### src/rtl/qdriip_traffic_gen.sv
// rtl/qdriip_traffic_gen.sv - QDRII+ user-port traffic generator: writes a seeded pattern, reads it back, checks it.
module qdriip_traffic_gen #(
    parameter int          NUM_WRITES   = 10,
    parameter int          ADDR_WIDTH   = 22,
    parameter int          DATA_WIDTH   = 72,
    parameter int          START_ADDR   = 0,
    parameter logic [15:0] PATTERN_SEED = 16'hA5C3,
    parameter int          WR_TO_RD_GAP = 32,
    parameter int          RD_TIMEOUT   = 1024
) (
    input  logic                  clk,
    input  logic                  rst,
    input  logic                  init_calib_complete,
    output logic                  app_wr_cmd0,
    output logic [ADDR_WIDTH-1:0] app_wr_addr0,
    output logic [DATA_WIDTH-1:0] app_wr_data0,
    output logic [7:0]            app_wr_bw_n0,
    output logic                  app_rd_cmd0,
    output logic [ADDR_WIDTH-1:0] app_rd_addr0,
    input  logic                  app_rd_valid0,
    input  logic [DATA_WIDTH-1:0] app_rd_data0,
    output logic                  done,
    output logic                  pass,
    output logic                  timeout,
    output logic [15:0]           err_count,
    output logic [15:0]           first_err_idx
);

    typedef enum logic [2:0] {
        S_IDLE, S_WRITE, S_GAP, S_READ, S_WAIT_DATA, S_DONE
    } state_t;

    localparam logic [15:0]           NUM_BURSTS = 16'(NUM_WRITES);
    localparam logic [15:0]           LAST_IDX   = 16'(NUM_WRITES - 1);
    localparam logic [7:0]            GAP_LAST   = 8'(WR_TO_RD_GAP - 1);
    localparam logic [15:0]           TMO_LAST   = 16'(RD_TIMEOUT - 1);
    localparam logic [ADDR_WIDTH-1:0] BASE_ADDR  = ADDR_WIDTH'(START_ADDR);
    localparam logic [15:0]           NO_ERR_IDX = 16'hFFFF;

    function automatic logic [DATA_WIDTH-1:0] pattern(input logic [15:0] idx);
        logic [DATA_WIDTH-1:0] p;
        p = '0;
        for (int b = 0; b < DATA_WIDTH / 18; b++) begin
            p[18*b +: 18] = {2'(b), idx ^ PATTERN_SEED};
        end
        return p;
    endfunction

    state_t                state_q, state_d;
    logic [15:0]           cmd_idx_q, cmd_idx_d;
    logic [7:0]            gap_cnt_q, gap_cnt_d;
    logic [15:0]           tmo_cnt_q, tmo_cnt_d;
    logic [15:0]           rcv_cnt_q, rcv_cnt_d;
    logic                  wr_cmd_q, wr_cmd_d;
    logic [ADDR_WIDTH-1:0] wr_addr_q, wr_addr_d;
    logic [DATA_WIDTH-1:0] wr_data_q, wr_data_d;
    logic [7:0]            bw_n_q, bw_n_d;
    logic                  rd_cmd_q, rd_cmd_d;
    logic [ADDR_WIDTH-1:0] rd_addr_q, rd_addr_d;
    logic                  done_q, done_d;
    logic                  pass_q, pass_d;
    logic                  timeout_q, timeout_d;
    logic [15:0]           err_cnt_q, err_cnt_d;
    logic [15:0]           first_err_q, first_err_d;
    logic                  err_bump;

    always_comb begin
        state_d     = state_q;
        cmd_idx_d   = cmd_idx_q;
        gap_cnt_d   = gap_cnt_q;
        tmo_cnt_d   = tmo_cnt_q;
        rcv_cnt_d   = rcv_cnt_q;
        wr_cmd_d    = 1'b0;
        wr_addr_d   = wr_addr_q;
        wr_data_d   = wr_data_q;
        bw_n_d      = bw_n_q;
        rd_cmd_d    = 1'b0;
        rd_addr_d   = rd_addr_q;
        done_d      = done_q;
        pass_d      = pass_q;
        timeout_d   = timeout_q;
        err_cnt_d   = err_cnt_q;
        first_err_d = first_err_q;
        err_bump    = 1'b0;

        // cmd_idx_q doubles as the issued-read count while reading or waiting
        if ((state_q == S_READ || state_q == S_WAIT_DATA) && app_rd_valid0) begin
            if (rcv_cnt_q < cmd_idx_q) begin
                if (app_rd_data0 != pattern(rcv_cnt_q)) begin
                    err_bump = 1'b1;
                    if (first_err_q == NO_ERR_IDX) begin
                        first_err_d = rcv_cnt_q;
                    end
                end
                rcv_cnt_d = rcv_cnt_q + 16'd1;
            end else begin
                err_bump = 1'b1;
            end
        end
        if (err_bump && err_cnt_q != 16'hFFFF) begin
            err_cnt_d = err_cnt_q + 16'd1;
        end

        case (state_q)
            S_IDLE: begin
                if (init_calib_complete) begin
                    state_d   = S_WRITE;
                    cmd_idx_d = '0;
                end
            end
            S_WRITE: begin
                wr_cmd_d  = 1'b1;
                wr_addr_d = BASE_ADDR + ADDR_WIDTH'(cmd_idx_q);
                wr_data_d = pattern(cmd_idx_q);
                bw_n_d    = 8'h00;
                if (cmd_idx_q == LAST_IDX) begin
                    state_d   = S_GAP;
                    cmd_idx_d = '0;
                    gap_cnt_d = '0;
                end else begin
                    cmd_idx_d = cmd_idx_q + 16'd1;
                end
            end
            S_GAP: begin
                if (gap_cnt_q == GAP_LAST) begin
                    state_d   = S_READ;
                    rcv_cnt_d = '0;
                end else begin
                    gap_cnt_d = gap_cnt_q + 8'd1;
                end
            end
            S_READ: begin
                rd_cmd_d  = 1'b1;
                rd_addr_d = BASE_ADDR + ADDR_WIDTH'(cmd_idx_q);
                cmd_idx_d = cmd_idx_q + 16'd1;
                if (cmd_idx_q == LAST_IDX) begin
                    state_d   = S_WAIT_DATA;
                    tmo_cnt_d = '0;
                end
            end
            S_WAIT_DATA: begin
                // err_cnt_d so a stray arriving on the final cycle is reflected in pass
                if (rcv_cnt_q == NUM_BURSTS || timeout_q) begin
                    state_d = S_DONE;
                    done_d  = 1'b1;
                    pass_d  = (err_cnt_d == 16'd0) && !timeout_q;
                end else if (app_rd_valid0) begin
                    tmo_cnt_d = '0;
                end else begin
                    tmo_cnt_d = tmo_cnt_q + 16'd1;
                    if (tmo_cnt_q == TMO_LAST) begin
                        timeout_d = 1'b1;
                    end
                end
            end
            S_DONE: begin
            end
            default: state_d = S_IDLE;
        endcase
    end

    always_ff @(posedge clk) begin
        if (rst) begin
            state_q     <= S_IDLE;
            cmd_idx_q   <= '0;
            gap_cnt_q   <= '0;
            tmo_cnt_q   <= '0;
            rcv_cnt_q   <= '0;
            wr_cmd_q    <= 1'b0;
            wr_addr_q   <= '0;
            wr_data_q   <= '0;
            bw_n_q      <= 8'hFF;
            rd_cmd_q    <= 1'b0;
            rd_addr_q   <= '0;
            done_q      <= 1'b0;
            pass_q      <= 1'b0;
            timeout_q   <= 1'b0;
            err_cnt_q   <= '0;
            first_err_q <= NO_ERR_IDX;
        end else begin
            state_q     <= state_d;
            cmd_idx_q   <= cmd_idx_d;
            gap_cnt_q   <= gap_cnt_d;
            tmo_cnt_q   <= tmo_cnt_d;
            rcv_cnt_q   <= rcv_cnt_d;
            wr_cmd_q    <= wr_cmd_d;
            wr_addr_q   <= wr_addr_d;
            wr_data_q   <= wr_data_d;
            bw_n_q      <= bw_n_d;
            rd_cmd_q    <= rd_cmd_d;
            rd_addr_q   <= rd_addr_d;
            done_q      <= done_d;
            pass_q      <= pass_d;
            timeout_q   <= timeout_d;
            err_cnt_q   <= err_cnt_d;
            first_err_q <= first_err_d;
        end
    end

    assign app_wr_cmd0   = wr_cmd_q;
    assign app_wr_addr0  = wr_addr_q;
    assign app_wr_data0  = wr_data_q;
    assign app_wr_bw_n0  = bw_n_q;
    assign app_rd_cmd0   = rd_cmd_q;
    assign app_rd_addr0  = rd_addr_q;
    assign done          = done_q;
    assign pass          = pass_q;
    assign timeout       = timeout_q;
    assign err_count     = err_cnt_q;
    assign first_err_idx = first_err_q;

endmodule

### config.mk
export PLATFORM = ihp-sg13g2
export DESIGN_NAME = qdriip_traffic_gen
export DESIGN_NICKNAME = d
export VERILOG_FILES = /design/src/rtl/qdriip_traffic_gen.sv
export SDC_FILE = /design/constraint.sdc
export NUM_CORES = 1
export LEC_CHECK = 0
export BUFFER_PORTS_ARGS = -buffer_cell sg13g2_buf_2
export CORE_UTILIZATION = 59
export DETAILED_ROUTE_END_ITERATION = 8
export PLACE_DENSITY_LB_ADDON = 0.05
export SETUP_SLACK_MARGIN = 0.2
export SLEW_MARGIN = 20
export SYNTH_ARGS = -nofsm -noshare
export SYNTH_HDL_FRONTEND = slang
export SYNTH_SLANG_ARGS = --single-unit
### constraint.sdc
create_clock -name clk -period 3.44 [get_ports clk]
set_clock_uncertainty 0.15 [all_clocks]
set_input_delay 0.688 -clock clk [delete_from_list [all_inputs] [get_ports clk]]
set_output_delay 0.688 -clock clk [all_outputs]
set_load 0.02 [all_outputs]
==> impl_metrics.json, run 1 <==
{
  "outcome": "finished, violations left",
  "violations": "max-fanout violations",
  "placed_cells": 1260,
  "synthTopCellsByArea": "dfrbpq_1, buf_1, nand2_1",
  "fin_tns_setup_ns": 0,
  "post_cts_resized": 0,
  "areaGrowthSynthToFinish_pct": 25.7,
  "setup_slack_ns": 0.868,
  "ant_nets": 0,
  "fin_hold_ws_ns": 0.139,
  "layout_common_cells": "buf_2, dfrbpq_1, tiehi",
  "hold_buffers": 0,
  "globalRouteTotalUtil": 0.111,
  "worst_slew_pin_slew_ns": 0.461,
  "synth_xor_xnor_area_share": 0.0552,
  "synth_comb_area_leader": "simple AND/OR/NAND/NOR gates",
  "nWellTaps": 0,
  "synth_compound_gate_area_share": 0.101,
  "n_antenna_cell": 0,
  "clock_latency_ns": 0.37,
  "critical_path.max_fanout": 8,
  "finalMaxSlewViolations": 0,
  "h-tree-depth": 5,
  "relSlewSlack": 0.816,
  "yosys.area_share.simple": 0.267,
  "cts_buffers": 49,
  "die_x_um": 193,
  "cap_violations": 0,
  "synth_seq_cells": 138,
  "hpwl_um": 24700,
  "ir_drop_uv": 4140,
  "fmax_mhz": 389,
  "portBuffers": 220,
  "grt_overflow": 0,
  "nFillCells": 1107,
  "setup_violations": 0,
  "gp_congestion": 0.632,
  "drv_fanout": 1,
  "die_h_um": 193,
  "syn_area_um2": 14700,
  "cts_post_setup_buffers_inserted": 0,
  "grt_pass1_wl_um": 48300,
  "yosys.area.top_type_share": 0.459,
  "final-seq-area_um2": 6760,
  "hp-class": "reg -> reg",
  "path_class": "reg -> reg",
  "ys.flop_type": "dfrbpq_1",
  "syn_area_per_cell_um2": 14.9,
  "drc": 0,
  "cp-end-kind": "flip-flop",
  "final_util": 0.758,
  "period_needed_ns": 2.57,
  "drive_gt1_frac": 0.210,
  "drt_iter0_markers": 433,
  "grt_max_degree": 17,
  "p_leak_uw": 0.485,
  "ys_seq_area_frac": 0.459,
  "rows": 41,
  "ys_warn_count": 1,
  "dr_total_vias": 7168,
  "grt_pass1_vias": 7256,
  "rsz0062_at_grt": "no",
  "yosysTopAreaCell": "dfrbpq_1",
  "cts_tree": "done",
  "final_common_cell": "buf_2",
  "worstPathRequired_ns": 3.54,
  "routedWlPerCell_um": 23.7,
  "fin_nets": 1387,
  "netlist-cell-type-count": 37,
  "place_ws_ns": 0.679,
  "drt_first_pass_iters": 6,
  "clockBufferDepth": 3,
  "hold_viol": 0,
  "start_util": 0.603,
  "synth_mux_area_frac": 0.0160,
  "p_per_area_nw_per_um2": 234,
  "antenna_found_initial": 0,
  "path_clk_slew_ns": 0.03,
  "arrival_ns": 2.67,
  "cp-start-kind": "flip-flop",
  "clkSinkCount": 138,
  "via_per_inst": 5.43,
  "drt-total-wl_um": 31300,
  "multi_input_area_um2": 6460,
  "stdcell_count": 1319,
  "io_pins": 237,
  "core_area_um2": 24400,
  "post-route-period-util": 0.748,
  "synthCells": 985,
  "clockRootBuffer": "buf_8",
  "dieArea_um2": 37200
}
sequential cells by signal (all words and copies together), names as in the netlist, 3 cells and up:
name	flops
app_rd_addr0	16
app_wr_addr0	16
app_wr_data0	9
cmd_idx_q	16
err_count	16
first_err_idx	16
gap_cnt_q	8
rcv_cnt_q	16
state_q	3
tmo_cnt_q	16
worst paths after layout:
| check | start | endpoint | slack (ns) | depth (start not counted) |
|---|---|---|---|---|
| worst min register to register | done | done | 0.14 | 2 |
| worst min-delay path | done | done | 0.14 | 2 |
| worst max register to register | rcv_cnt_q[7] | rcv_cnt_q[14] | 0.87 | 10 |
| worst max-delay path | rcv_cnt_q[7] | rcv_cnt_q[14] | 0.87 | 10 |
report_power, final:
part / internal (µW) / total (µW) / switching (µW)
sequential: 2160 / 2170 / 8.84
combinational: 70.9 / 188 / 117
clock: 1390 / 1970 / 580
total: 3620 / 4320 / 706
layer usage:
metal   global-route usage  vias to the layer above  routed length [µm]
Metal5                   0                        -                  16
Metal1                   -                     3850                   -
Metal4                   0                        2                 848
Metal3               0.182                      140               14800
Metal2               0.270                     3176               15600
cell usage after synthesis (all sizes together), types with 3 or more instances:
library cell and number:
xor2 29, nand4 30, buf 157, and3 7, xnor2 27, o21ai 41, dfrbpq 138, nor2 96
and2 23, a21oi 77, nand3b 3, nor3 15, inv 33, or4 10, nand3 33, or3 9
or2 9, and4 12, mux2 13, nor2b 23, a22oi 10, nor4 21, a21o 12, nand2 101
nand2b 44, a221oi 10
metrics by stage:
step                cell area [µm²]  total power (µW)
finish                        18500              4320
global route                  18500              4440
floorplan                     15800              2310
CTS                           18500              4340
detailed placement            16900              2370
global placement              16900              2370
cells by family (layout without fill, tap and decap cells):
family,after synthesis,count (layout)
mux,13,13
buf+inv,190,372
flops,138,138
simple gates,436,436
compound gates,150,150
other cells,2,154
xor+xnor,56,56
worst max-delay path: stages (launching register included):
cell and delay [ns]:
dfrbpq_1 0.26, buf_1 0.20, nor2b_1 0.12, a221oi_1 0.20
and2_1 0.15, a221oi_1 0.07, a221oi_1 0.42, and4_1 0.30
buf_1 0.19, nand4_1 0.22, mux2_1 0.18
layout make-up:
type                    instances  share of cell area
multi-input cells             655               0.349
clock inverters                10             0.00294
tie cells                     154              0.0604
inverters                      33             0.00980
clock buffers                  49              0.0813
flip-flops and latches        138               0.365
repair buffers                280               0.131
Power figures use the tool's default switching activity.
==> run 2, diff against run 1 <==
- CORE_UTILIZATION: 59 -> 54
- clock period: 3.44 -> 2.39 ns (I/O delays scaled with it)
==> impl_metrics.json, run 2 (synthesized netlist as in run 1, its figures left out) <==
{
  "drive_gt1_frac": 0.216,
  "hp-class": "reg -> reg",
  "grt_max_degree": 17,
  "nFillCells": 1333,
  "routedWlPerCell_um": 24.0,
  "critPathTopFamily": "buffers and inverters",
  "cp-start-kind": "flip-flop",
  "drt_first_pass_iters": 4,
  "drc": 0,
  "core_area_um2": 26800,
  "io_pins": 237,
  "gp_congestion": 0.664,
  "worstPathRequired_ns": 2.48,
  "cp_slowest_cell": "dfrbpq_1",
  "final_common_cell": "buf_2",
  "grt_pass1_vias": 7246,
  "cts_tree": "done",
  "rows": 43,
  "crit_chain": "buf_2, xor2_1, nand4_1, or4_1, nor4_1, buf_1, a21oi_1, buf_1, a21o_1, a21oi_1",
  "start_util": 0.550,
  "drv_fanout": 1,
  "clockBufferDepth": 3,
  "die_x_um": 200,
  "portBuffers": 220,
  "cts_buffers": 49,
  "path_clk_slew_ns": 0.03,
  "multi_input_area_um2": 6480,
  "antenna_found_initial": 0,
  "via_per_inst": 5.36,
  "p_per_area_nw_per_um2": 334,
  "layout_common_cells": "buf_2, tiehi, dfrbpq_1",
  "die_h_um": 200,
  "hpwl_um": 25200,
  "setup_slack_ns": 0.318,
  "critPathMaxStageDelay_ns": 0.30,
  "path_class": "reg -> reg",
  "setup_violations": 0,
  "clock_latency_ns": 0.37,
  "arrival_ns": 2.16,
  "h-tree-depth": 5,
  "period_needed_ns": 2.07,
  "grt_overflow": 0,
  "fin_tns_setup_ns": 0,
  "reg2reg_depth": 10,
  "ir_drop_uv": 10300,
  "cp-end-kind": "flip-flop",
  "min_path_cells": 2,
  "hold_viol": 0,
  "finalMaxSlewViolations": 0,
  "outcome": "finished, violations left",
  "ant_nets": 0,
  "p_leak_uw": 0.619,
  "violations": "max-fanout violations",
  "clockRootBuffer": "buf_8",
  "place_ws_ns": 0.0614,
  "fin_nets": 1401,
  "crit_buf_inv": 3,
  "post-route-period-util": 0.867,
  "worst_slew_pin_slew_ns": 0.555,
  "final-seq-area_um2": 6760,
  "holdPathEnd": "done",
  "rsz0062_at_grt": "yes",
  "dieArea_um2": 40000,
  "areaGrowthSynthToFinish_pct": 26.7,
  "fmax_mhz": 483,
  "r2r-start": "rcv_cnt_q[6]",
  "grt_pass1_wl_um": 48200,
  "drt-total-wl_um": 32000,
  "r2r_setup_slack_ns": 0.32,
  "dr_total_vias": 7145,
  "min_from": "done",
  "globalRouteTotalUtil": 0.104,
  "drt_iter0_markers": 324,
  "n_antenna_cell": 0,
  "nWellTaps": 0,
  "cap_violations": 0,
  "worstReg2RegEnd": "err_count[12]",
  "relSlewSlack": 0.779,
  "clkSinkCount": 138,
  "critical_path.max_fanout": 8
}
[run 2: cell count changes in the layout (fill, tap and decap cells not counted), sizes merged]
| cell | before | now |
|---|---|---|
| buf | 329 | 343 |
[run 2: worst min-delay path, stage by stage, from the launching register on]
cell,delay [ns]
dfrbpq_1,0.17
inv_1,0.04
a21oi_1,0.05
[run 2: metrics by stage]
stage	utilization	power (µW)	hold WS, ns	instance area (µm²)	std cells
global placement	0.637	3410	0.132	17000	1271
detailed placement	0.637	3410	0.141	17000	1271
finish	0.697	6230	0.144	18700	1333
global route	0.697	6400	0.157	18700	1333
floorplan	-	3320	0.145	15800	1137
CTS	0.695	6250	0.148	18600	1330
[run 2: layout make-up]
| type | instances | area share |
|---|---|---|
| clock buffers | 49 | 0.0806 |
| multi-input cells | 655 | 0.347 |
| tie cells | 154 | 0.0599 |
| flip-flops and latches | 138 | 0.363 |
| inverters | 33 | 0.00973 |
| repair buffers | 294 | 0.137 |
| clock inverters | 10 | 0.00292 |
[run 2: timing repair]
action                                  in CTS  in global routing
setup buffers                                0                  3
resized for setup                            0                  7
hold buffers                                 0                  0
endpoints found under the setup margin       0                 41
[run 2: worst max-delay path by stage]
stage,startpoint,end,slack [ns],depth (start not counted)
floorplan,app_rd_data0[38],err_count[3],0.47,9
CTS,rcv_cnt_q[6],err_count[12],0.24,10
finish,rcv_cnt_q[6],err_count[12],0.32,10
global route,rcv_cnt_q[7],err_count[12],0.17,10
detailed placement,app_rd_data0[38],err_count[12],0.06,11
global placement,app_rd_data0[38],err_count[11],0.11,11
[run 2: power by group]
group | internal (µW) | switching (µW)
Clock | 1990 | 839
Sequential | 3110 | 13.6
Combinational | 103 | 170
Total | 5210 | 1020
[run 2: routing by layer]
metal / track usage / wire length [µm] / part of all wire
Metal3: 0.178 / 15400 / 0.48
Metal4: 0 / 649 / 0.020
Metal5: 0 / 0 / 0
Metal2: 0.243 / 15900 / 0.50
==> run 3, diff against run 2 <==
- ABC_AREA: not set -> 1
- CORE_UTILIZATION: 54 -> 55
- CTS_CLUSTER_DIAMETER: not set -> 120
- GPL_ROUTABILITY_DRIVEN: not set -> 0
==> impl_metrics.json, run 3 <==
{
  "areaGrowthSynthToFinish_pct": 32.7,
  "cap_violations": 0,
  "fin_area_um2": 19600,
  "grt_overflow": 0,
  "outcome": "finished, violations left",
  "grt_pass1_vias": 7617,
  "clkSinkCount": 138,
  "layout_common_cells": "buf_2, tiehi, dfrbpq_1",
  "final-seq-area_um2": 6770,
  "drive_gt1_frac": 0.282,
  "nFillCells": 1222,
  "power.net_switching_uw": 2090,
  "yosysTopAreaCell": "dfrbpq_1",
  "final_util": 0.756,
  "cp-end-kind": "flip-flop",
  "ant_nets": 0,
  "p_per_area_nw_per_um2": 418,
  "place_ws_ns": -0.138,
  "fin_tns_setup_ns": -0.00161,
  "routedWlPerCell_um": 24.1,
  "placed_cell_area_um2": 17300,
  "synthTopCellsByArea": "dfrbpq_1, nor2_1, buf_1",
  "antenna_found_initial": 0,
  "io_pins": 237,
  "cp-start-kind": "flip-flop",
  "p_int_uw": 6100,
  "violations": "max-fanout violations, negative setup slack",
  "finalMaxSlewViolations": 0,
  "globalRouteTotalUtil": 0.116,
  "switching_share": 0.255,
  "clock_latency_ns": 0.37,
  "drt_first_pass_iters": 4,
  "final_common_cell": "buf_2",
  "setup_violations": 1,
  "ys.flop_type": "dfrbpq_1",
  "power_frac_comb": 0.206,
  "relSlewSlack": 0.737,
  "p_total_uw": 8190,
  "post-route-period-util": 1.00,
  "multi_input_area_um2": 6090,
  "rsz0062_at_grt": "yes",
  "ys_seq_area_frac": 0.458,
  "clockRootBuffer": "buf_8",
  "drt_iter0_markers": 409,
  "grt_pass1_wl_um": 52800,
  "setup_slack_ns": -0.00161,
  "portBuffers": 220,
  "clockBufferDepth": 3,
  "die_x_um": 199,
  "power_frac_seq": 0.445,
  "cts_tree": "done",
  "hp-class": "reg -> reg",
  "ir_drop_uv": 9140,
  "syn_area_um2": 14800,
  "syn_area_per_cell_um2": 14.7,
  "grt_max_degree": 17,
  "die_h_um": 199,
  "path_class": "reg -> reg",
  "netlist-cell-type-count": 38,
  "path_clk_slew_ns": 0.03,
  "fmax_mhz": 418,
  "dr_total_vias": 7731,
  "core_area_um2": 25900,
  "start_util": 0.570,
  "critical_path.max_fanout": 4,
  "yosys.area.top_type_share": 0.458,
  "hold_viol": 0,
  "drv_fanout": 1,
  "arrival_ns": 2.47,
  "synthCells": 1007,
  "nWellTaps": 0,
  "p_leak_uw": 0.522,
  "synth_seq_cells": 138,
  "cts_buffers": 49,
  "drc": 0,
  "dieArea_um2": 39500,
  "worst_slew_pin_slew_ns": 0.659,
  "fin_nets": 1530,
  "hold_buffers": 0,
  "rows": 42,
  "drt-total-wl_um": 35200,
  "n_antenna_cell": 0,
  "synthTopCellsByCount": "dfrbpq_1, nor2_1, buf_1",
  "yosysMostFrequentCell": "dfrbpq_1",
  "worstPathRequired_ns": 2.47,
  "h-tree-depth": 5,
  "period_needed_ns": 2.39,
  "clkPwrFrac": 0.348,
  "hpwl_um": 27500,
  "via_per_inst": 5.29,
  "ys_warn_count": 1
}
[run 3: cell count changes in the layout (fill, tap and decap cells not counted), moves of 21 or more]
cell / change
nand2_2: +22
buf_1: +51
inv_1: +49
o21ai_1: +22
a21oi_1: -21
nand2b_1: -33
nor2_2: +25
nor2_1: +23
nor3_1: +43
[run 3: worst paths after layout]
check,startpoint,endpoint,slack (ns),cells past startpoint
max,rcv_cnt_q[10],rcv_cnt_q[5],-0.002,20
min,tmo_cnt_q[1],tmo_cnt_q[1],0.14,2
max reg2reg,rcv_cnt_q[10],rcv_cnt_q[5],-0.002,20
min reg2reg,tmo_cnt_q[1],tmo_cnt_q[1],0.14,2
[run 3: final cells by class]
cell class	instances	area share
multi-input combinational	632	0.311
timing repair buffer	374	0.171
sequential	138	0.346
inverter	105	0.0357
tie	154	0.0570
clock buffer	49	0.0768
clock inverter	10	0.00278
[run 3: worst max-delay path: stages, from the launching register on]
cell and delay (ns):
dfrbpq_1 0.29, inv_8 0.06, nor2_1 0.10, nor4_2 0.07, a221oi_1 0.16, nand2_2 0.11, nand2_2 0.06, nand4_1 0.09
buf_2 0.11, nor3_2 0.15, nand3_1 0.17, buf_1 0.10, buf_1 0.06, buf_1 0.07, buf_2 0.08, buf_2 0.07
buf_1 0.06, buf_2 0.08, nor2_2 0.07, buf_1 0.09, nor3_2 0.04
[run 3: layer usage]
metal	share of wire	wire [µm]	vias to the layer above	global-route usage
Metal1	-	-	4095	-
Metal2	0.56	19800	3450	0.304
Metal3	0.41	14300	182	0.175
Metal4	0.030	1060	4	0.000448
Metal5	0.00062	22	-	0
[run 3: cells by family after synthesis]
family | share of synthesized area
buf+inv | 0.141
compound gates | 0.104
xor+xnor | 0.0374
other cells | 0.000983
simple gates | 0.258
flops | 0.458
[run 3: through the flow]
stage | hold WS (ns) | instances
global placement | 0.125 | 1358
detailed placement | 0.131 | 1358
floorplan | 0.115 | 1159
CTS | 0.138 | 1449
finish | 0.140 | 1462
global route | 0.164 | 1462
[run 3: power by group through the flow]
| stage | Sequential [µW] | Clock, µW | Combinational, µW |
|---|---|---|---|
| final | 3650 | 2850 | 1690 |
| after global routing | 3680 | 2980 | 1830 |
| after CTS | 3650 | 2860 | 1670 |
| after detailed placement | 3670 | 0 | 1620 |
| after global placement | 3660 | 0 | 1610 |
| after floorplan | 3760 | 0 | 979 |
[run 3: repair_timing]
action                     CTS  global route
gates resized for setup     24            56
setup endpoints to repair   15            56
setup buffers               32            13
pin swaps                   13            29
